This design was run with modified .lib files in place of the original ASAP7 PDK's. Gate delays, capacitances and power were changed (see the excerpt below), so these are not the results of the original ASAP7. The PDK's .lef, .gds and wire RC files are unchanged.

[config.mk]
export PLATFORM = asap7
export DESIGN_NAME = led_sequencer
export DESIGN_NICKNAME = d
export VERILOG_FILES = /design/src/rtl/led_seq_pkg.sv /design/src/rtl/btn_debounce.sv /design/src/rtl/led_sequencer.sv
export SDC_FILE = /design/constraint.sdc
export NUM_CORES = 1
export LEC_CHECK = 0
export BUFFER_PORTS_ARGS = -buffer_cell BUFx2_ASAP7_75t_R
export CELL_PAD_IN_SITES_DETAIL_PLACEMENT = 2
export CELL_PAD_IN_SITES_GLOBAL_PLACEMENT = 2
export CORE_MARGIN = 2.5
export CORE_UTILIZATION = 40
export CORNER = WC
export DETAILED_ROUTE_END_ITERATION = 7
export GPL_TIMING_DRIVEN = 0
export PLACE_DENSITY_LB_ADDON = 0.05
export SLEW_MARGIN = 10
export SYNTH_ARGS = -nofsm -noshare
export SYNTH_HDL_FRONTEND = slang
export SYNTH_SLANG_ARGS = --single-unit
export WC_NLDM_LIB_FILES = /design/modified/asap7sc7p5t_AO_RVT_SS_nldm_211120.lib /design/modified/asap7sc7p5t_INVBUF_RVT_SS_nldm_220122.lib /design/modified/asap7sc7p5t_OA_RVT_SS_nldm_211120.lib /design/modified/asap7sc7p5t_SIMPLE_RVT_SS_nldm_211120.lib /design/modified/asap7sc7p5t_SEQ_RVT_SS_nldm_220123.lib
[constraint.sdc]
# times in ps, capacitances in fF
create_clock -name clk -period 770 [get_ports clk]
set_input_delay 77 -clock clk [delete_from_list [all_inputs] [get_ports clk]]
set_output_delay 77 -clock clk [all_outputs]
set_load 2 [all_outputs]
[src/rtl/led_seq_pkg.sv]
// Shared types and constants for the LED sequencer: mode encodings, PWM width
// and the logical RGB bundle.
package led_seq_pkg;

  localparam int PWM_W = 8;
  localparam logic [PWM_W-1:0] PWM_MAX = '1;

  typedef enum logic [1:0] {
    MODE_OFF     = 2'd0,
    MODE_BLINK   = 2'd1,
    MODE_BREATHE = 2'd2,
    MODE_CYCLE   = 2'd3
  } mode_e;

  typedef enum logic [1:0] {
    COLOR_R = 2'd0,
    COLOR_G = 2'd1,
    COLOR_B = 2'd2
  } color_e;

  typedef struct packed {
    logic r;
    logic g;
    logic b;
  } rgb_t;

  localparam rgb_t RGB_OFF = '{r: 1'b0, g: 1'b0, b: 1'b0};

  function automatic mode_e next_mode(input mode_e m);
    unique case (m)
      MODE_OFF:     return MODE_BLINK;
      MODE_BLINK:   return MODE_BREATHE;
      MODE_BREATHE: return MODE_CYCLE;
      default:      return MODE_OFF;
    endcase
  endfunction

  function automatic color_e next_color(input color_e c);
    return (c == COLOR_B) ? COLOR_R : color_e'(c + 2'd1);
  endfunction

endpackage

[src/rtl/btn_debounce.sv]
// Button front end: 2-flop synchronizer, tick-based debouncer and a one-cycle
// press strobe on the debounced released->pressed transition (btn is active-low).
module btn_debounce #(
  parameter int DEBOUNCE_TICKS = 20
) (
  input  logic clk,
  input  logic reset,
  input  logic i_tick,
  input  logic i_btn,
  output logic o_press
);

  localparam int CNT_W = (DEBOUNCE_TICKS > 1) ? $clog2(DEBOUNCE_TICKS) : 1;
  localparam logic [CNT_W-1:0] CNT_LAST = CNT_W'(DEBOUNCE_TICKS - 1);

  logic             r_sync1;
  logic             r_sync2;
  logic             r_state;
  logic             r_press;
  logic [CNT_W-1:0] r_cnt;

  // NOTE: every flop here is state, so all updates use <= to avoid ordering races.
  always_ff @(posedge clk) begin
    if (reset) begin
      // NOTE: synchronizer and debounced state reset to 1 (released) so no press is faked.
      r_sync1 <= 1'b1;
      r_sync2 <= 1'b1;
      r_state <= 1'b1;
      r_press <= 1'b0;
      r_cnt   <= '0;
    end else begin
      r_sync1 <= i_btn;
      r_sync2 <= r_sync1;
      r_press <= 1'b0;
      if (i_tick) begin
        if (r_sync2 == r_state) begin
          r_cnt <= '0;
        end else if (r_cnt == CNT_LAST) begin
          r_state <= r_sync2;
          r_cnt   <= '0;
          r_press <= ~r_sync2;
        end else begin
          r_cnt <= r_cnt + 1'b1;
        end
      end
    end
  end

  assign o_press = r_press;

endmodule

[src/rtl/led_sequencer.sv]
// RGB LED sequencer: tick prescaler, button-driven mode FSM (OFF/BLINK/BREATHE/
// CYCLE) and an 8-bit PWM, with registered polarity-corrected LED pins.
module led_sequencer
  import led_seq_pkg::*;
#(
  parameter int TICK_DIV       = 48000,
  parameter int DEBOUNCE_TICKS = 20,
  parameter int BLINK_TICKS    = 500,
  parameter int CYCLE_TICKS    = 1000,
  parameter bit LED_ACTIVE_LOW = 1'b1
) (
  input  logic       clk,
  input  logic       reset,
  input  logic       btn,
  output logic       r,
  output logic       g,
  output logic       b,
  output logic [1:0] mode,
  output logic       tick
);

  localparam int PRESC_W   = (TICK_DIV > 1) ? $clog2(TICK_DIV) : 1;
  localparam int PHASE_MAX = (BLINK_TICKS > CYCLE_TICKS) ? BLINK_TICKS : CYCLE_TICKS;
  localparam int PHASE_W   = (PHASE_MAX > 1) ? $clog2(PHASE_MAX) : 1;

  localparam logic [PRESC_W-1:0] PRESC_LAST = PRESC_W'(TICK_DIV - 1);
  localparam logic [PHASE_W-1:0] BLINK_LAST = PHASE_W'(BLINK_TICKS - 1);
  localparam logic [PHASE_W-1:0] CYCLE_LAST = PHASE_W'(CYCLE_TICKS - 1);
  localparam rgb_t               PIN_OFF    = {3{LED_ACTIVE_LOW}};

  logic [PRESC_W-1:0] r_presc;
  logic               w_tick;
  logic               w_press;

  mode_e              r_mode;
  logic [PHASE_W-1:0] r_phase;
  logic               r_blink_off;
  logic [PWM_W-1:0]   r_level;
  logic               r_level_up;
  color_e             r_color;
  logic [PWM_W-1:0]   r_pwm;

  rgb_t               w_led;
  rgb_t               r_pin;

  assign w_tick = (r_presc == PRESC_LAST);

  always_ff @(posedge clk) begin
    if (reset || w_tick) begin
      r_presc <= '0;
    end else begin
      r_presc <= r_presc + 1'b1;
    end
  end

  btn_debounce #(
    .DEBOUNCE_TICKS (DEBOUNCE_TICKS)
  ) u_btn_debounce (
    .clk     (clk),
    .reset   (reset),
    .i_tick  (w_tick),
    .i_btn   (btn),
    .o_press (w_press)
  );

  // A press always wins over a coincident tick: the new mode starts from a clean phase.
  always_ff @(posedge clk) begin
    if (reset || w_press) begin
      r_mode      <= reset ? MODE_OFF : next_mode(r_mode);
      r_phase     <= '0;
      r_blink_off <= 1'b0;
      r_level     <= '0;
      r_level_up  <= 1'b1;
      r_color     <= COLOR_R;
    end else if (w_tick) begin
      unique case (r_mode)
        MODE_BLINK: begin
          if (r_phase == BLINK_LAST) begin
            r_phase     <= '0;
            r_blink_off <= ~r_blink_off;
          end else begin
            r_phase <= r_phase + 1'b1;
          end
        end
        MODE_BREATHE: begin
          if (r_level_up) begin
            r_level <= r_level + 1'b1;
            if (r_level == PWM_MAX - 1'b1) r_level_up <= 1'b0;
          end else begin
            r_level <= r_level - 1'b1;
            if (r_level == PWM_W'(1)) r_level_up <= 1'b1;
          end
        end
        MODE_CYCLE: begin
          if (r_phase == CYCLE_LAST) begin
            r_phase <= '0;
            r_color <= next_color(r_color);
          end else begin
            r_phase <= r_phase + 1'b1;
          end
        end
        default: ;
      endcase
    end
  end

  always_ff @(posedge clk) begin
    if (reset) begin
      r_pwm <= '0;
    end else begin
      r_pwm <= r_pwm + 1'b1;
    end
  end

  always_comb begin
    // NOTE: default first so every path assigns w_led and no latch is inferred.
    w_led = RGB_OFF;
    unique case (r_mode)
      MODE_OFF:     w_led = RGB_OFF;
      MODE_BLINK:   w_led = '{r: ~r_blink_off, g: ~r_blink_off, b: ~r_blink_off};
      MODE_BREATHE: w_led.g = (r_pwm < r_level);
      MODE_CYCLE:   w_led = '{r: (r_color == COLOR_R), g: (r_color == COLOR_G),
                              b: (r_color == COLOR_B)};
      default:      w_led = RGB_OFF;
    endcase
  end

  always_ff @(posedge clk) begin
    if (reset) begin
      r_pin <= PIN_OFF;
    end else begin
      r_pin <= w_led ^ PIN_OFF;
    end
  end

  assign r    = r_pin.r;
  assign g    = r_pin.g;
  assign b    = r_pin.b;
  assign mode = r_mode;
  assign tick = w_tick;

endmodule

[asap7_excerpts/config.mk]
# Excerpt of asap7/config.mk
# The design's config.mk overrides what is set with ?=.
export DONT_USE_CELLS          = *x1p*_ASAP7* *xp*_ASAP7*
export DONT_USE_CELLS          += SDF* ICG*
export MIN_ROUTING_LAYER       ?= M2
export MIN_CLK_ROUTING_LAYER   ?= M4
export MAX_ROUTING_LAYER       ?= M7
[asap7_excerpts/tech.lef]
# Excerpt of asap7/lef/asap7_tech_1x_201209.lef
LAYER M2
  TYPE ROUTING ;
  DIRECTION HORIZONTAL ;
  WIDTH 0.018 ;
  PITCH 0.045 0.036 ;
END M2
LAYER M3
  TYPE ROUTING ;
  DIRECTION VERTICAL ;
  PITCH 0.036 ;
  WIDTH 0.018 ;
END M3
LAYER M4
  TYPE ROUTING ;
  DIRECTION HORIZONTAL ;
  PITCH 0.048 ;
  WIDTH 0.024 ;
END M4
LAYER M5
  TYPE ROUTING ;
  DIRECTION VERTICAL ;
  PITCH 0.048 ;
  WIDTH 0.024 ;
END M5
LAYER M6
  TYPE ROUTING ;
  DIRECTION HORIZONTAL ;
  PITCH 0.064 ;
  WIDTH 0.032 ;
END M6
LAYER M7
  TYPE ROUTING ;
  DIRECTION VERTICAL ;
  PITCH 0.064 ;
  WIDTH 0.032 ;
  TYPE ROUTING ;
  DIRECTION VERTICAL ;
END M7
# Excerpt of asap7/lef/asap7sc7p5t_28_R_1x_220121a.lef
SITE asap7sc7p5t
  CLASS CORE ;
  SIZE 0.054 BY 0.270 ;
END asap7sc7p5t
[asap7_excerpts/setRC.tcl]
# Excerpt of asap7/setRC.tcl
# Resistance in kohm and capacitance in fF, per um of wire. Final timing uses extracted values instead.
set_layer_rc -layer M2 -resistance 4.62311E-02 -capacitance 1.84542E-01
set_layer_rc -layer M3 -resistance 3.63251E-02 -capacitance 1.53955E-01
set_layer_rc -layer M4 -resistance 2.03083E-02 -capacitance 1.89434E-01
set_layer_rc -layer M5 -resistance 1.93005E-02 -capacitance 1.71593E-01
set_layer_rc -layer M6 -resistance 1.18619E-02 -capacitance 1.76146E-01
set_layer_rc -layer M7 -resistance 1.25311E-02 -capacitance 1.47030E-01
set_wire_rc -signal -resistance 3.23151E-02 -capacitance 1.73323E-01
set_wire_rc -clock -resistance 5.13971E-02 -capacitance 1.44549E-01
[asap7_excerpts/modified/cells.lib]
/* modified .lib: these are not the original PDK's values */
/* An excerpt, not the whole library; the values are the modified ones that the flow read. It holds,
   for a selection of cell families, the type with the most instances after synthesis of run 1. Some
   cells of the worst setup path after synthesis of run 1 are included. Delay tables are given for
   some arcs of that path, cut to the rows and columns near its slews and loads. Where several
   tables fit an arc's edges, the slowest sets its delay; tables that set no delay on this path are
   left out. Further tables are examples, with their first few index points only. All files have the
   units and conditions of the first. Everything else is left out. */
/* /design/modified/asap7sc7p5t_AO_RVT_SS_nldm_211120.lib (modified) */
library (asap7sc7p5t_AO_RVT_SS_nldm_211120) {
  delay_model : table_lookup;
  capacitive_load_unit (1,ff);
  leakage_power_unit : "1pW";
  time_unit : "1ps";
  voltage_unit : "1V";
  nom_voltage : 0.63;
  lu_table_template (delay_template_7x7_x1) {
    variable_1 : input_net_transition;
    variable_2 : total_output_net_capacitance;
  }
  cell (AO21x1_ASAP7_75t_R) {
    area : 0.08748;
    leakage_power () {
      value : 1084.99;
    }
    pin (Y) {
      direction : output;
      function : "(A1 * A2) + (B)";
      timing () {
        related_pin : "A1";
        timing_sense : positive_unate;
        timing_type : combinational;
        cell_rise (delay_template_7x7_x1) {
          index_1 ("5, 10, 20");
          index_2 ("0.72, 1.44, 2.88");
          values ( \
            "22.3227, 27.0728, 35.8243", \
            "23.465, 28.2179, 36.9682", \
            "25.6744, 30.3963, 39.1495" \
          );
        }
      }
    }
    pin (A1) {
      direction : input;
      capacitance : 0.674003;
    }
    pin (A2) {
      direction : input;
      capacitance : 0.69201;
    }
    pin (B) {
      direction : input;
      capacitance : 0.693175;
    }
  }
}
/* /design/modified/asap7sc7p5t_INVBUF_RVT_SS_nldm_220122.lib (modified) */
library (asap7sc7p5t_INVBUF_RVT_SS_nldm_211120) {
  lu_table_template (delay_template_7x7_x1) {
    variable_1 : input_net_transition;
    variable_2 : total_output_net_capacitance;
  }
  cell (BUFx2_ASAP7_75t_R) {
    area : 0.0729;
    leakage_power () {
      value : 1603.02;
    }
    pin (Y) {
      direction : output;
      function : "A";
    }
    pin (A) {
      direction : input;
      capacitance : 0.521695;
    }
  }
  cell (BUFx3_ASAP7_75t_R) {
    area : 0.08748;
    pin (Y) {
      direction : output;
      function : "A";
      timing () {
        related_pin : "A";
        timing_sense : positive_unate;
        timing_type : combinational;
        cell_fall (delay_template_7x7_x1) {
          index_1 ("20, 40");
          index_2 ("2.88, 5.76");
          values ( \
            "34.4806, 40.3043", \
            "41.6154, 47.4611" \
          );
        }
      }
    }
    pin (A) {
      direction : input;
      capacitance : 0.605338;
    }
  }
  cell (INVx1_ASAP7_75t_R) {
    area : 0.04374;
    leakage_power () {
      value : 480.867;
    }
    pin (Y) {
      direction : output;
      function : "!A";
      timing () {
        related_pin : "A";
        timing_sense : negative_unate;
        timing_type : combinational;
        cell_rise (delay_template_7x7_x1) {
          index_1 ("5, 10");
          index_2 ("0.72, 1.44");
          values ( \
            "11.4264, 16.8168", \
            "13.4613, 18.8889" \
          );
        }
      }
    }
    pin (A) {
      direction : input;
      capacitance : 0.61928;
    }
  }
}
/* /design/modified/asap7sc7p5t_OA_RVT_SS_nldm_211120.lib (modified) */
library (asap7sc7p5t_OA_RVT_SS_nldm_211120) {
  lu_table_template (delay_template_7x7_x1) {
    variable_1 : input_net_transition;
    variable_2 : total_output_net_capacitance;
  }
  cell (OAI21x1_ASAP7_75t_R) {
    area : 0.11664;
    leakage_power () {
      value : 1909.21;
    }
    pin (Y) {
      direction : output;
      function : "(!A1 * !A2) + (!B)";
      timing () {
        related_pin : "A1";
        timing_sense : negative_unate;
        timing_type : combinational;
        cell_rise (delay_template_7x7_x1) {
          index_1 ("5, 10");
          index_2 ("0.72, 1.44");
          values ( \
            "13.6009, 17.8095", \
            "14.8706, 19.0592" \
          );
        }
      }
    }
    pin (A1) {
      direction : input;
      capacitance : 1.17219;
    }
    pin (A2) {
      direction : input;
      capacitance : 0.996778;
    }
    pin (B) {
      direction : input;
      capacitance : 1.33102;
    }
  }
}
/* /design/modified/asap7sc7p5t_SIMPLE_RVT_SS_nldm_211120.lib (modified) */
library (asap7sc7p5t_SIMPLE_RVT_SS_nldm_211120) {
  lu_table_template (delay_template_7x7_x1) {
    variable_1 : input_net_transition;
    variable_2 : total_output_net_capacitance;
  }
  power_lut_template (power_template_7x7_x1) {
    variable_1 : input_transition_time;
    variable_2 : total_output_net_capacitance;
  }
  cell (AND2x2_ASAP7_75t_R) {
    area : 0.08748;
    pin (Y) {
      direction : output;
      function : "(A * B)";
      timing () {
        related_pin : "B";
        timing_sense : positive_unate;
        timing_type : combinational;
        cell_rise (delay_template_7x7_x1) {
          index_1 ("10, 20, 40");
          index_2 ("1.44, 2.88, 5.76");
          values ( \
            "33.7921, 40.2697, 51.6471", \
            "37.4631, 43.9229, 55.3402", \
            "44.6361, 51.0696, 62.4617" \
          );
        }
      }
    }
    pin (A) {
      direction : input;
      capacitance : 0.55042;
    }
    pin (B) {
      direction : input;
      capacitance : 0.603177;
    }
  }
  cell (AND3x1_ASAP7_75t_R) {
    area : 0.08748;
    leakage_power () {
      value : 1100.69;
    }
    pin (Y) {
      direction : output;
      function : "(A * B * C)";
      internal_power () {
        related_pin : "C";
        rise_power (power_template_7x7_x1) {
          index_1 ("5, 10, 20");
          index_2 ("0.72, 1.44");
          values ( \
            "0.0565397, 0.0586407", \
            "0.0551904, 0.0572447", \
            "0.0533108, 0.0552351" \
          );
        }
      }
    }
    pin (A) {
      direction : input;
      capacitance : 0.674862;
    }
    pin (B) {
      direction : input;
      capacitance : 0.628694;
    }
    pin (C) {
      direction : input;
      capacitance : 0.627722;
    }
  }
  cell (MAJx2_ASAP7_75t_R) {
    area : 0.13122;
    leakage_power () {
      value : 2986.62;
    }
    pin (Y) {
      direction : output;
      function : "(A * B) + (A * C) + (B * C)";
      timing () {
        related_pin : "A";
        timing_sense : positive_unate;
        timing_type : combinational;
        cell_rise (delay_template_7x7_x1) {
          index_1 ("5, 10, 20");
          index_2 ("1.44, 2.88, 5.76");
          values ( \
            "48.8334, 57.9032, 73.6095", \
            "51.1825, 60.2271, 75.9525", \
            "56.106, 65.1308, 80.8263" \
          );
        }
      }
    }
    pin (A) {
      direction : input;
      capacitance : 0.544762;
    }
    pin (B) {
      direction : input;
      capacitance : 1.02531;
    }
    pin (C) {
      direction : input;
      capacitance : 0.864969;
    }
  }
  cell (NAND2x1_ASAP7_75t_R) {
    area : 0.08748;
    leakage_power () {
      value : 1070.89;
    }
    pin (Y) {
      direction : output;
      function : "(!A) + (!B)";
      timing () {
        related_pin : "A";
        timing_sense : negative_unate;
        timing_type : combinational;
        cell_rise (delay_template_7x7_x1) {
          index_1 ("5, 10, 20");
          index_2 ("0.72, 1.44, 2.88");
          values ( \
            "13.5866, 17.8947, 26.3294", \
            "15.079, 19.4241, 27.8938", \
            "18.29, 22.6087, 31.0787" \
          );
        }
      }
    }
    pin (A) {
      direction : input;
      capacitance : 1.16537;
    }
    pin (B) {
      direction : input;
      capacitance : 1.1648;
    }
  }
  cell (NOR2x1_ASAP7_75t_R) {
    area : 0.08748;
    leakage_power () {
      value : 906.195;
    }
    pin (Y) {
      direction : output;
      function : "(!A * !B)";
      timing () {
        related_pin : "A";
        timing_sense : negative_unate;
        timing_type : combinational;
        cell_rise (delay_template_7x7_x1) {
          index_1 ("5, 10");
          index_2 ("0.72, 1.44, 2.88");
          values ( \
            "11.5741, 15.4337, 23.0686", \
            "12.9287, 16.817, 24.4833" \
          );
        }
      }
    }
    pin (A) {
      direction : input;
      capacitance : 1.31629;
    }
    pin (B) {
      direction : input;
      capacitance : 1.33792;
    }
  }
  cell (OR3x1_ASAP7_75t_R) {
    area : 0.08748;
    leakage_power () {
      value : 1129.64;
    }
    pin (Y) {
      direction : output;
      function : "(A) + (B) + (C)";
      internal_power () {
        related_pin : "C";
        rise_power (power_template_7x7_x1) {
          index_1 ("5, 10, 20");
          index_2 ("0.72, 1.44");
          values ( \
            "0.0551236, 0.0571007", \
            "0.0540218, 0.0559996", \
            "0.0513197, 0.0529845" \
          );
        }
      }
    }
    pin (A) {
      direction : input;
      capacitance : 0.609589;
    }
    pin (B) {
      direction : input;
      capacitance : 0.567102;
    }
    pin (C) {
      direction : input;
      capacitance : 0.567681;
    }
  }
  cell (OR4x1_ASAP7_75t_R) {
    area : 0.10206;
    pin (Y) {
      direction : output;
      function : "(A) + (B) + (C) + (D)";
      timing () {
        related_pin : "D";
        timing_sense : positive_unate;
        timing_type : combinational;
        cell_fall (delay_template_7x7_x1) {
          index_1 ("10, 20, 40");
          index_2 ("2.88, 5.76, 11.52");
          values ( \
            "66.143, 81.027, 107.342", \
            "67.745, 82.6259, 108.939", \
            "70.5808, 85.4612, 111.812" \
          );
        }
      }
    }
    pin (A) {
      direction : input;
      capacitance : 0.614927;
    }
    pin (B) {
      direction : input;
      capacitance : 0.565967;
    }
    pin (C) {
      direction : input;
      capacitance : 0.561497;
    }
    pin (D) {
      direction : input;
      capacitance : 0.58269;
    }
  }
  cell (XOR2x2_ASAP7_75t_R) {
    area : 0.16038;
    leakage_power () {
      value : 2863.63;
    }
    pin (Y) {
      direction : output;
      function : "(A * !B) + (!A * B)";
      timing () {
        related_pin : "B";
        timing_sense : negative_unate;
        timing_type : combinational;
        when : "A";
        cell_rise (delay_template_7x7_x1) {
          index_1 ("10, 20, 40");
          index_2 ("1.44, 2.88");
          values ( \
            "53.7427, 60.1991", \
            "57.555, 64.0168", \
            "64.728, 71.1719" \
          );
        }
      }
    }
    pin (A) {
      direction : input;
      capacitance : 0.923508;
    }
    pin (B) {
      direction : input;
      capacitance : 0.98226;
    }
  }
}
/* /design/modified/asap7sc7p5t_SEQ_RVT_SS_nldm_220123.lib (modified) */
library (asap7sc7p5t_SEQ_RVT_SS_nldm_220123) {
  lu_table_template (delay_template_7x7) {
    variable_1 : input_net_transition;
    variable_2 : total_output_net_capacitance;
  }
  power_lut_template (passive_power_template_7x1) {
    variable_1 : input_transition_time;
  }
  cell (DFFHQNx1_ASAP7_75t_R) {
    area : 0.2916;
    leakage_power () {
      value : 3746.41;
    }
    pin (QN) {
      direction : output;
      function : "IQN";
      timing () {
        related_pin : "CLK";
        timing_sense : non_unate;
        timing_type : rising_edge;
        cell_fall (delay_template_7x7) {
          index_1 ("5, 10");
          index_2 ("1.44, 2.88, 5.76, 11.52");
          values ( \
            "99.6544, 116.525, 141.086, 181.333", \
            "101.988, 118.875, 143.443, 183.683" \
          );
        }
      }
    }
    pin (CLK) {
      direction : input;
      capacitance : 0.433239;
      internal_power () {
        when : "(!D * !QN)";
        fall_power (passive_power_template_7x1) {
          index_1 ("5, 10");
          values ( \
            "0.446789, 0.444707" \
          );
        }
      }
    }
    pin (D) {
      direction : input;
      capacitance : 0.508984;
    }
    ff (IQN,IQNN) {
      clocked_on : "CLK";
      next_state : "!D";
    }
  }
}
The following results are with the modified .lib, not the original.
# Use of the excerpt's cells after synthesis of run 1
[synth_cell_usage] cell_type="DFFHQNx1" count=60 total_area_um2=17.496
[synth_cell_usage] cell_type="OR3x1" count=31 total_area_um2=2.712
[synth_cell_usage] cell_type="INVx1" count=31 total_area_um2=1.356
[synth_cell_usage] cell_type="AND3x1" count=29 total_area_um2=2.537
[synth_cell_usage] cell_type="AND2x2" count=25 total_area_um2=2.187
[synth_cell_usage] cell_type="OAI21x1" count=20 total_area_um2=2.333
[synth_cell_usage] cell_type="NAND2x1" count=18 total_area_um2=1.575
[synth_cell_usage] cell_type="BUFx2" count=14 total_area_um2=1.021
[synth_cell_usage] cell_type="XOR2x2" count=13 total_area_um2=2.085
[synth_cell_usage] cell_type="AO21x1" count=11 total_area_um2=0.962
[synth_cell_usage] cell_type="OR4x1" count=8 total_area_um2=0.816
[synth_cell_usage] cell_type="NOR2x1" count=5 total_area_um2=0.437
[synth_cell_usage] cell_type="MAJx2" count=2 total_area_um2=0.262
[synth_cell_usage] cell_type="BUFx3" count=2 total_area_um2=0.175
[synth_cell_usage] cell_type="other types (20)" count=58 total_area_um2=7.057
[synth_cell_usage] cell_type="all cells" count=327 total_area_um2=43.011

# Worst setup path after synthesis of run 1, arc by arc
# Ideal clock, no wire load.
[synth_path_start] kind="register to register" launch_clock_arrival_ps=0.0
[synth_path_arcs] cell_type="DFFHQNx1" arc="CLK to QN" edge_in_out="rise to fall" in_slew_ps=0.0 load_cap_fF=3.90 arc_delay_ps=122.8
[synth_path_arcs] cell_type="OR5x2" arc="A to Y" edge_in_out="fall to fall" in_slew_ps=83.0 load_cap_fF=3.66 arc_delay_ps=91.5
[synth_path_arcs] cell_type="OR5x2" arc="D to Y" edge_in_out="fall to fall" in_slew_ps=40.7 load_cap_fF=0.61 arc_delay_ps=77.7
[synth_path_arcs] cell_type="BUFx3" arc="A to Y" edge_in_out="fall to fall" in_slew_ps=24.9 load_cap_fF=4.91 arc_delay_ps=40.3
[synth_path_arcs] cell_type="OR4x1" arc="D to Y" edge_in_out="fall to fall" in_slew_ps=24.6 load_cap_fF=3.15 arc_delay_ps=69.8
[synth_path_arcs] cell_type="OR3x1" arc="C to Y" edge_in_out="fall to fall" in_slew_ps=42.4 load_cap_fF=1.59 arc_delay_ps=50.5
[synth_path_arcs] cell_type="XOR2x2" arc="B to Y" edge_in_out="fall to rise" in_slew_ps=26.0 load_cap_fF=0.60 arc_delay_ps=56.0
[synth_path_arcs] cell_type="AND2x2" arc="B to Y" edge_in_out="rise to rise" in_slew_ps=16.0 load_cap_fF=0.51 arc_delay_ps=31.8
[synth_path_end] t_arrival_ps=540.6 t_required_ps=732.8 slack_ps=192.3

The following results are with the modified .lib, not the original.
==> results of run 1 <==
## per-stage QoR
| step | instance area, um2 | cells | utilization (%) | hold WS (ps) | worst slack [ps] |
|---|---|---|---|---|---|
| floorplan | 43.01 | 327 | - | 85.32 | 192.3 |
| global placement | 45.68 | 408 | 44.33 | 87.03 | 168.5 |
| detailed placement | 45.68 | 408 | 44.33 | 87.50 | 166.7 |
| CTS | 47.33 | 425 | 45.93 | 1.009 | 138.4 |
| global route | 47.40 | 426 | 46.00 | 15.02 | 119.9 |
| finish | 47.40 | 426 | 46.00 | 25.34 | 145.2 |
## placed cells by master, fill, tap and decap left out, drive strengths merged, types with 11 or more instances in the layout
cell / instances
DFFHQN: 60
BUF: 39
INV: 34
OR3: 32
AND3: 31
AND2: 25
OAI21: 20
NAND2: 18
XOR2: 13
OR4: 12
AO21: 11
## layer usage
layer | GRT usage, % | vias to the layer above | routed length [um]
M7 | 0 | - | 0
M6 | 0 | 0 | 0
M5 | 1.342 | 0 | 18
M4 | 1.200 | 15 | 25
M3 | 7.657 | 67 | 350
M2 | 9.412 | 1531 | 352
M1 | - | 1151 | -
## final timing paths
kind                               start                      to  slack, ps  depth (start not counted)
setup / recovery              r_presc[0]                    tick        145                          5
setup reg to reg              r_presc[0]              r_phase[6]        160                          7
hold reg to reg   u_btn_debounce.r_sync1  u_btn_debounce.r_sync2         87                          1
hold / removal                       btn  u_btn_debounce.r_sync1         25                          3
## report_power, final
group | switching, W | internal [W]
registers | 0.000000943 | 0.0000721
logic | 0.00000237 | 0.00000166
clock network | 0.0000264 | 0.0000224
total | 0.0000297 | 0.0000962
## layout make-up
type	count	share of cell area, %
clock inverters	3	0.4614
clock buffers	13	2.861
well taps	74	4.552
multi-input cells	219	48.14
plain buffers	17	2.830
inverters	31	2.861
flip-flops and latches	60	36.91
repair buffers	9	1.384
## cells by family after synthesis
kind of cell / count (synthesis)
adder cells (fa/ha/maj): 2
XOR/XNOR: 23
AO/OA/AOI/OAI: 50
flip-flops: 60
buffers and inverters: 48
AND/OR/NAND/NOR: 144
## worst reg2reg max path, stage by stage, from the launching register on
cell and delay (ps):
DFFHQNx1 149, OR5x2 96, OR3x2 71, OR5x2 102
BUFx6f 49, OR3x1 50, NAND2x1 19, AND3x2 50
## repair_timing
| item | CTS | global route |
|---|---|---|
| setup endpoints to repair | 0 | 0 |
| hold buffers | 1 | 1 |
| hold endpoints to repair | 1 | 1 |
## state kept, by name, summed over array words and instances, names as in the netlist, 2 cells and up
signal,cells
mode,2
r_color,2
r_phase,10
r_presc,16
u_btn_debounce.r_cnt,5
r_pwm,8
r_level,8
==> run_results.csv, run 1 <==
group,metric,value,unit
outcome,outcome,"finished, final reports clean",
setup_path,worstPathCellList,"OR5x2 > OR3x2 > OR2x4 > INVx1 > BUFx2",
yosys,synth_top_area_share,40.68,%
pwr,p_total,0.0001265,W
yosys,synth_fp_nets,330,
clocking,path_clk_slew,50,ps
pwr,peakVddDrop,0.9444,mV
yosys,ys_types,34,
yosys,synth_fa_ha_area_share,0.6102,%
setup_path,cp_max_fo,8,
sta,finalSetupTns,0,ps
die,io_pins,9,
yosys,yosysSeqAreaShare,40.68,%
sta,skew,9.629,ps
setup_path,cp.required,693,ps
sta,setup-violations-final,0,
yosys,synth-compound-area-share,12.78,%
yosys,synthTopCellsByArea,"DFFHQNx1 41%, OR3x1 6.3%, AND3x1 5.9%",
job,cap_violations,0,
route,ant_nets,0,
die,die-height,15.37,um
yosys,netlist_area,43.01,um2
pwr,p_leak,588.4,nW
setup_path,slowest_delay,149,ps
route,drt_iter0_markers,97,
setup_path,cp_top_family,"simple AND/OR/NAND/NOR gates",
layout,diodes,0,
route,wl_per_cell,1.754,um
clocking,cts_resized,0,
yosys,syn_area_per_cell,0.1315,um2
clocking,cts.sinks,60,
sta,fmax,1600,MHz
die,coreArea,103.0,um2
route,via_per_inst,6.488,
clocking,cts_root_buf,"BUFx2",
global_route,grt_max_degree,11,
layout,seq_area,17.50,um2
layout,area_delta_synth_final,10.20,%
clocking,clock_latency,97,ps
yosys,synthSimpleGateAreaFrac,31.05,%
yosys,async_flop_share,0,%
route,vias,2764,
layout,drive_gt1_share,35.80,%
sta,fin_crit,624.8,ps
setup_path,slowest_stage,"DFFHQNx1",
setup_path,critical_path_class,"reg -> out",
die,die_area,236.2,um2
route,drt-total-wl,747,um
sta,finalCritPeriodShare,81.15,%
sta,slew_headroom,60.62,%
yosys,ys.flop_type,"DFFHQNx1",
hold_path,hold_class,"in -> reg",
die,die_w,15.37,um
route,drt_drc_violations_left,0,
yosys,synth_top_cell_by_area,"DFFHQNx1",
sta,finalHoldViolCount,0,
yosys,ys_seq_elements,60,
clocking,cts_tree,"built",
layout,multi_input_area,22.82,um2
setup_path,end_kind,"primary output",
clocking,numCtsBuffers,9,
route,dr.pass1.iters,2,
sta,rsz0062_at_grt,"no",
clocking,cts_setup_buffers,0,
die,start_util,41.74,%
global_route,grt_first_pass_wirelength,1.247,mm
yosys,synth_most_common_cell,"DFFHQNx1",
place,port-buffer-count,7,
yosys,synth_warnings,1,
setup_path,crit_buf_inv,2,
setup_path,worstPathArrival,548,ps
place,routabilityCongestion,0.5135,
layout,nFillCells,630,
yosys,postSynthCellCount,327,
yosys,synth_common_cells,"60 x DFFHQNx1, 31 x INVx1, 31 x OR3x1",
yosys,synth_xor_area_share,8.610,%
die,num_rows,37,
clocking,htreeDepth,3,
yosys,synth_comb_area_leader,"simple AND/OR/NAND/NOR gates",
clocking,cts_buffer_depth,2,
pwr,power.density,2669,mW/mm2
setup_path,cp-start-kind,"register",
sta,drv_slew,0,
global_route,gr-total-overflow,0,
layout,finalNetCount,350,
global_route,grt_usage,4.038,%
global_route,grt_pass1_vias,2683,
sta,worst_slew_pin_slew,126.0,ps
place,place_hpwl,558.9,um
No activity file was read; power rests on OpenSTA's default activity.
==> run 2: changes to the inputs <==
Clock period 770 ps to 580 ps, I/O delays scaled along.
The following results are with the modified .lib, not the original.
==> run 2 against run 1 <==
Against the previous run:
- setup slack got worse by 140 ps
- non-clock buffer count up 13
- critical path depth rose by 3
- critical path type is now reg -> reg
- largest power group unchanged
==> run_results.csv, run 2 (same netlist as run 1, synthesis figures left out) <==
group,metric,value,unit
clocking,cts_buffer_depth,2,
place,port-buffer-count,7,
place,routabilityCongestion,0.5135,
layout,diodes,0,
layout,final_cell_mix,"60 x DFFHQNx1, 44 x BUFx2, 31 x OR3x1, 30 x INVx1, 29 x AND3x1",
sta,whs,6.582,ps
clocking,cts.sinks,60,
place,place_ws,-23.34,ps
clocking,numCtsBuffers,9,
route,drt_iter0_markers,80,
sta,setup-violations-final,0,
setup_path,cp-start-kind,"register",
layout,nFillCells,640,
route,drt-total-wl,767,um
hold_path,whs_endpoint,"u_btn_debounce.r_cnt[0]",
setup_path,r2r-end,"r_level[4]",
global_route,gr-total-overflow,0,
setup_path,rrSetupSlack,9,ps
outcome,outcome,"finished, final reports clean",
setup_path,worstPathArrival,645,ps
sta,finalCritPeriodShare,98.40,%
global_route,grt_usage,4.085,%
clocking,cts_root_buf,"BUFx2",
sta,skew,9.331,ps
setup_path,cp.required,654,ps
layout,reg_top3,"r_presc: 16 flops, r_phase: 10 flops",
die,die_area,236.2,um2
setup_path,critical_path_class,"reg -> reg",
clocking,clock_latency,98,ps
global_route,grt_first_pass_wirelength,1.263,mm
pwr,peakVddDrop,1.253,mV
sta,finalHoldViolCount,0,
sta,fmax,1752,MHz
die,coreArea,103.0,um2
sta,finalSetupTns,0,ps
clocking,htreeDepth,3,
clocking,path_clk_slew,50,ps
place,placed_area,45.68,um2
setup_path,worstRegToRegCells,8,
sta,worst_slew_pin_slew,126.0,ps
die,num_rows,37,
pwr,power.density,3490,mW/mm2
layout,final_common_cell,"DFFHQNx1",
hold_path,min_path_cells,3,
layout,finalNetCount,363,
pwr,p_leak,605.1,nW
job,cap_violations,0,
setup_path,r2r_start,"r_presc[4]",
place,place_hpwl,558.9,um
global_route,grt_pass1_vias,2721,
route,vias,2799,
hold_path,hold_class,"in -> reg",
die,io_pins,9,
die,start_util,41.74,%
route,drt_drc_violations_left,0,
route,via_per_inst,6.376,
layout,drive_gt1_share,38.36,%
route,ant_nets,0,
die,die-height,15.37,um
hold_path,worstHoldStart,"reset",
route,dr.pass1.iters,3,
layout,largest-register,"r_presc",
clocking,cts_tree,"built",
sta,fin_crit,570.7,ps
layout,largest_reg_flops,16,
setup_path,end_kind,"register",
route,wl_per_cell,1.747,um
sta,drv_slew,0,
layout,fin_area,48.38,um2
sta,slew_headroom,60.62,%
global_route,grt_max_degree,11,
setup_path,cp_max_fo,10,
die,die_w,15.37,um
sta,fin_ws,9.305,ps
layout,area_delta_synth_final,12.47,%
run 2: changes by cell type in the layout (fill, tap and decap cells not counted), sizes merged:
cell	before	now
BUF	39	52
run 2: layout make-up:
class                      count  area [um2]  area share (%)
tap                           74       2.158           4.461
sequential                    60       17.50           36.17
timing repair buffer          22       1.618           3.345
clock inverter                 3      0.2187          0.4521
buffer                        17       1.341           2.773
inverter                      31       1.371           2.833
multi-input combinational    219       22.82           47.17
clock buffer                  13       1.356           2.803
run 2: metal layers:
metal  vias up  wire length (um)  track usage, %
M6           0                 0               0
M4          14                24           1.200
M1        1177                 -               -
M2        1552               360           9.457
M5           0                15           1.342
M7           -                 0               0
M3          56               366           7.823
run 2: critical path, cell delays in order, from the launching register on:
cell	delay [ps]
DFFHQNx1	118
OR5x2	96
OR3x2	64
BUFx3	39
OR4x2	74
BUFx3	55
AOI21x1	26
XNOR2x2	41
AND2x2	33
run 2: stage by stage:
stage | util, % | instances | power, W
floorplan | - | 327 | 0.0001061
global placement | 44.33 | 408 | 0.0001069
detailed placement | 44.33 | 408 | 0.0001070
CTS | 46.43 | 432 | 0.0001698
global route | 46.95 | 439 | 0.0001740
finish | 46.95 | 439 | 0.0001688
run 2: worst max-delay path by stage:
stage | startpoint | end | slack, ps
floorplan | r_presc[0] | r_presc[15] | 2
global placement | r_presc[0] | r_phase[6] | -21
detailed placement | r_presc[0] | r_phase[6] | -23
CTS | r_presc[3] | tick | 2
global route | r_presc[4] | r_phase[6] | -5
finish | r_presc[4] | r_level[4] | 9
run 2: timing repair:
action | in CTS | in global routing
pin swaps | 0 | 3
setup buffers | 6 | 6
endpoints found under the hold margin | 3 | 1
hold buffers | 2 | 1
resized for setup | 0 | 1
endpoints found under the setup margin | 5 | 3
run 2: where the power goes:
group | internal [W] | switching, W
Sequential | 0.0000958 | 0.000000876
Clock | 0.0000298 | 0.0000355
Combinational | 0.00000263 | 0.00000367
Total | 0.000128 | 0.0000400
==> run 3: changes to the inputs <==
Settings changed: REMOVE_ABC_BUFFERS from default to 1.
The following results are with the modified .lib, not the original.
==> run 3 against run 2 <==
Against the previous run:
- clock skew decreased by 0.51 ps
- critical path depth decreased by 2
- non-clock buffer count decreased by 10
- via count decreased by 2.6%
- fmax increased by 0.29%
- critical path type unchanged
==> run_results.csv, run 3 (same netlist as run 1, synthesis figures left out) <==
group,metric,value,unit
outcome,outcome,"finished, final reports clean",
pwr,clock_power_share,36.6,%
sta,rsz0062_at_grt,"yes",
route,drt_iter0_markers,95,
sta,finalHoldViolCount,0,
clocking,cts_buffer_depth,2,
layout,final_cell_mix,"59 x DFFHQNx1, 36 x BUFx2, 31 x OR3x1, 30 x INVx1, 29 x AND3x1",
layout,largest-register,"r_presc",
layout,area_delta_synth_final,10.78,%
route,dr.pass1.iters,4,
layout,finalNetCount,353,
clocking,cts_tree,"built",
hold_path,worstHoldStart,"reset",
job,cap_violations,0,
pwr,p_leak,593.2,nW
sta,slew_headroom,42.98,%
route,via_per_inst,6.369,
setup_path,rrSetupSlack,11,ps
sta,fmax,1757,MHz
place,port-buffer-count,8,
clocking,cts.sinks,60,
die,die-height,15.37,um
layout,drive_gt1_share,36.72,%
route,drt-total-wl,753,um
clocking,cts_root_buf,"BUFx2",
sta,fin_crit,569.0,ps
hold_path,min_path_cells,4,
place,place_ws,-45.32,ps
clocking,clock_latency,99,ps
die,num_rows,37,
global_route,grt_max_degree,21,
hold_path,whs_endpoint,"u_btn_debounce.r_cnt[0]",
sta,drv_slew,0,
sta,worst_slew_pin_slew,182.4,ps
place,place_hpwl,526.9,um
route,drt_drc_violations_left,0,
clocking,htreeDepth,3,
global_route,gr-total-overflow,0,
sta,fin_ws,10.97,ps
setup_path,end_kind,"register",
global_route,grt_usage,4.251,%
pwr,p_sw,0.00003744,W
pwr,power_frac_comb,4.2,%
place,routabilityCongestion,0.5238,
layout,final_common_cell,"DFFHQNx1",
setup_path,r2r-end,"r_phase[8]",
route,ant_nets,0,
global_route,grt_pass1_vias,2823,
sta,skew,8.824,ps
global_route,grt_first_pass_wirelength,1.285,mm
pwr,power.density,3433,mW/mm2
die,die_w,15.37,um
route,vias,2726,
clocking,numCtsBuffers,9,
die,die_area,236.2,um2
layout,reg_top3,"r_presc: 16 flops, r_phase: 10 flops",
pwr,p_total,0.0001636,W
setup_path,cp.required,653,ps
setup_path,cp-start-kind,"register",
layout,largest_reg_flops,16,
die,io_pins,9,
setup_path,cp_max_fo,8,
sta,setup-violations-final,0,
layout,diodes,0,
sta,finalCritPeriodShare,98.11,%
setup_path,critical_path_class,"reg -> reg",
pwr,seq_power_share,59.2,%
setup_path,worstPathArrival,642,ps
die,start_util,41.74,%
setup_path,r2r_start,"r_presc[0]",
pwr,switching_share,22.89,%
setup_path,worstRegToRegCells,6,
pwr,p_int,0.0001255,W
route,wl_per_cell,1.759,um
clocking,path_clk_slew,45,ps
hold_path,hold_class,"in -> reg",
pwr,peakVddDrop,1.589,mV
die,coreArea,103.0,um2
## run 3: final cells by class
type	count	area, um2
Timing Repair Buffer	29	2.377
Fill cell	678	55.39
Clock buffer	14	1.327
Sequential cell	60	17.51
Multi-Input combinational cell	219	22.82
Tap cell	74	2.158
Clock inverter	1	0.07290
Inverter	31	1.385
## run 3: through the flow
step | hold slack, ps | utilization [%] | area [um2] | instances | setup TNS (ps)
finish | 34.76 | 46.24 | 47.65 | 428 | 0
global route | 24.18 | 46.24 | 47.65 | 428 | -4.193
CTS | 6.421 | 45.42 | 46.80 | 420 | 0
detailed placement | 86.79 | 43.10 | 44.41 | 392 | -157.2
global placement | 85.87 | 43.10 | 44.41 | 392 | -95.00
floorplan | 46.74 | - | 41.67 | 310 | -6.751
## run 3: timing repair
action,4_1_cts,5_1_grt
setup endpoints to repair,12,4
hold buffers,4,1
pin swaps,1,4
setup buffers,9,5
endpoints found under the hold margin,4,1
cloned,0,0
resized for setup,1,4
## run 3: worst max path at each step
stage               slack, ps         end  startpoint
floorplan                  -7  r_phase[8]  r_presc[0]
global placement          -39  r_phase[8]  r_presc[0]
detailed placement        -45  r_phase[8]  r_presc[0]
CTS                         9        tick  r_presc[4]
global route               -2  r_phase[8]  r_presc[0]
finish                     11  r_phase[8]  r_presc[0]
## run 3: per-layer routing
layer / up-vias / wire, um / track usage (%)
M7: - / 0 / 0
M6: 0 / 0 / 0
M5: 0 / 11 / 1.033
M4: 20 / 30 / 2.231
M3: 51 / 385 / 8.515
M2: 1497 / 325 / 8.863
M1: 1158 / - / -
## run 3: critical path, cell delays in order (launching register included)
cell	delay [ps]
DFFHQNx1	119
OR5x2	96
OR3x2	70
OR5x2	102
OR5x2	87
NAND2x1	19
AND3x2	49
## run 3: power groups by stage
stage | logic [W] | registers (W) | clock network, W
5_1_grt | 0.00000727 | 0.0000969 | 0.0000645
6_report | 0.00000680 | 0.0000969 | 0.0000599
4_1_cts | 0.00000647 | 0.0000969 | 0.0000613
3_3_place_gp | 0.00000525 | 0.000101 | 0
2_1_floorplan | 0.00000425 | 0.000101 | 0
3_5_place_dp | 0.00000534 | 0.000101 | 0
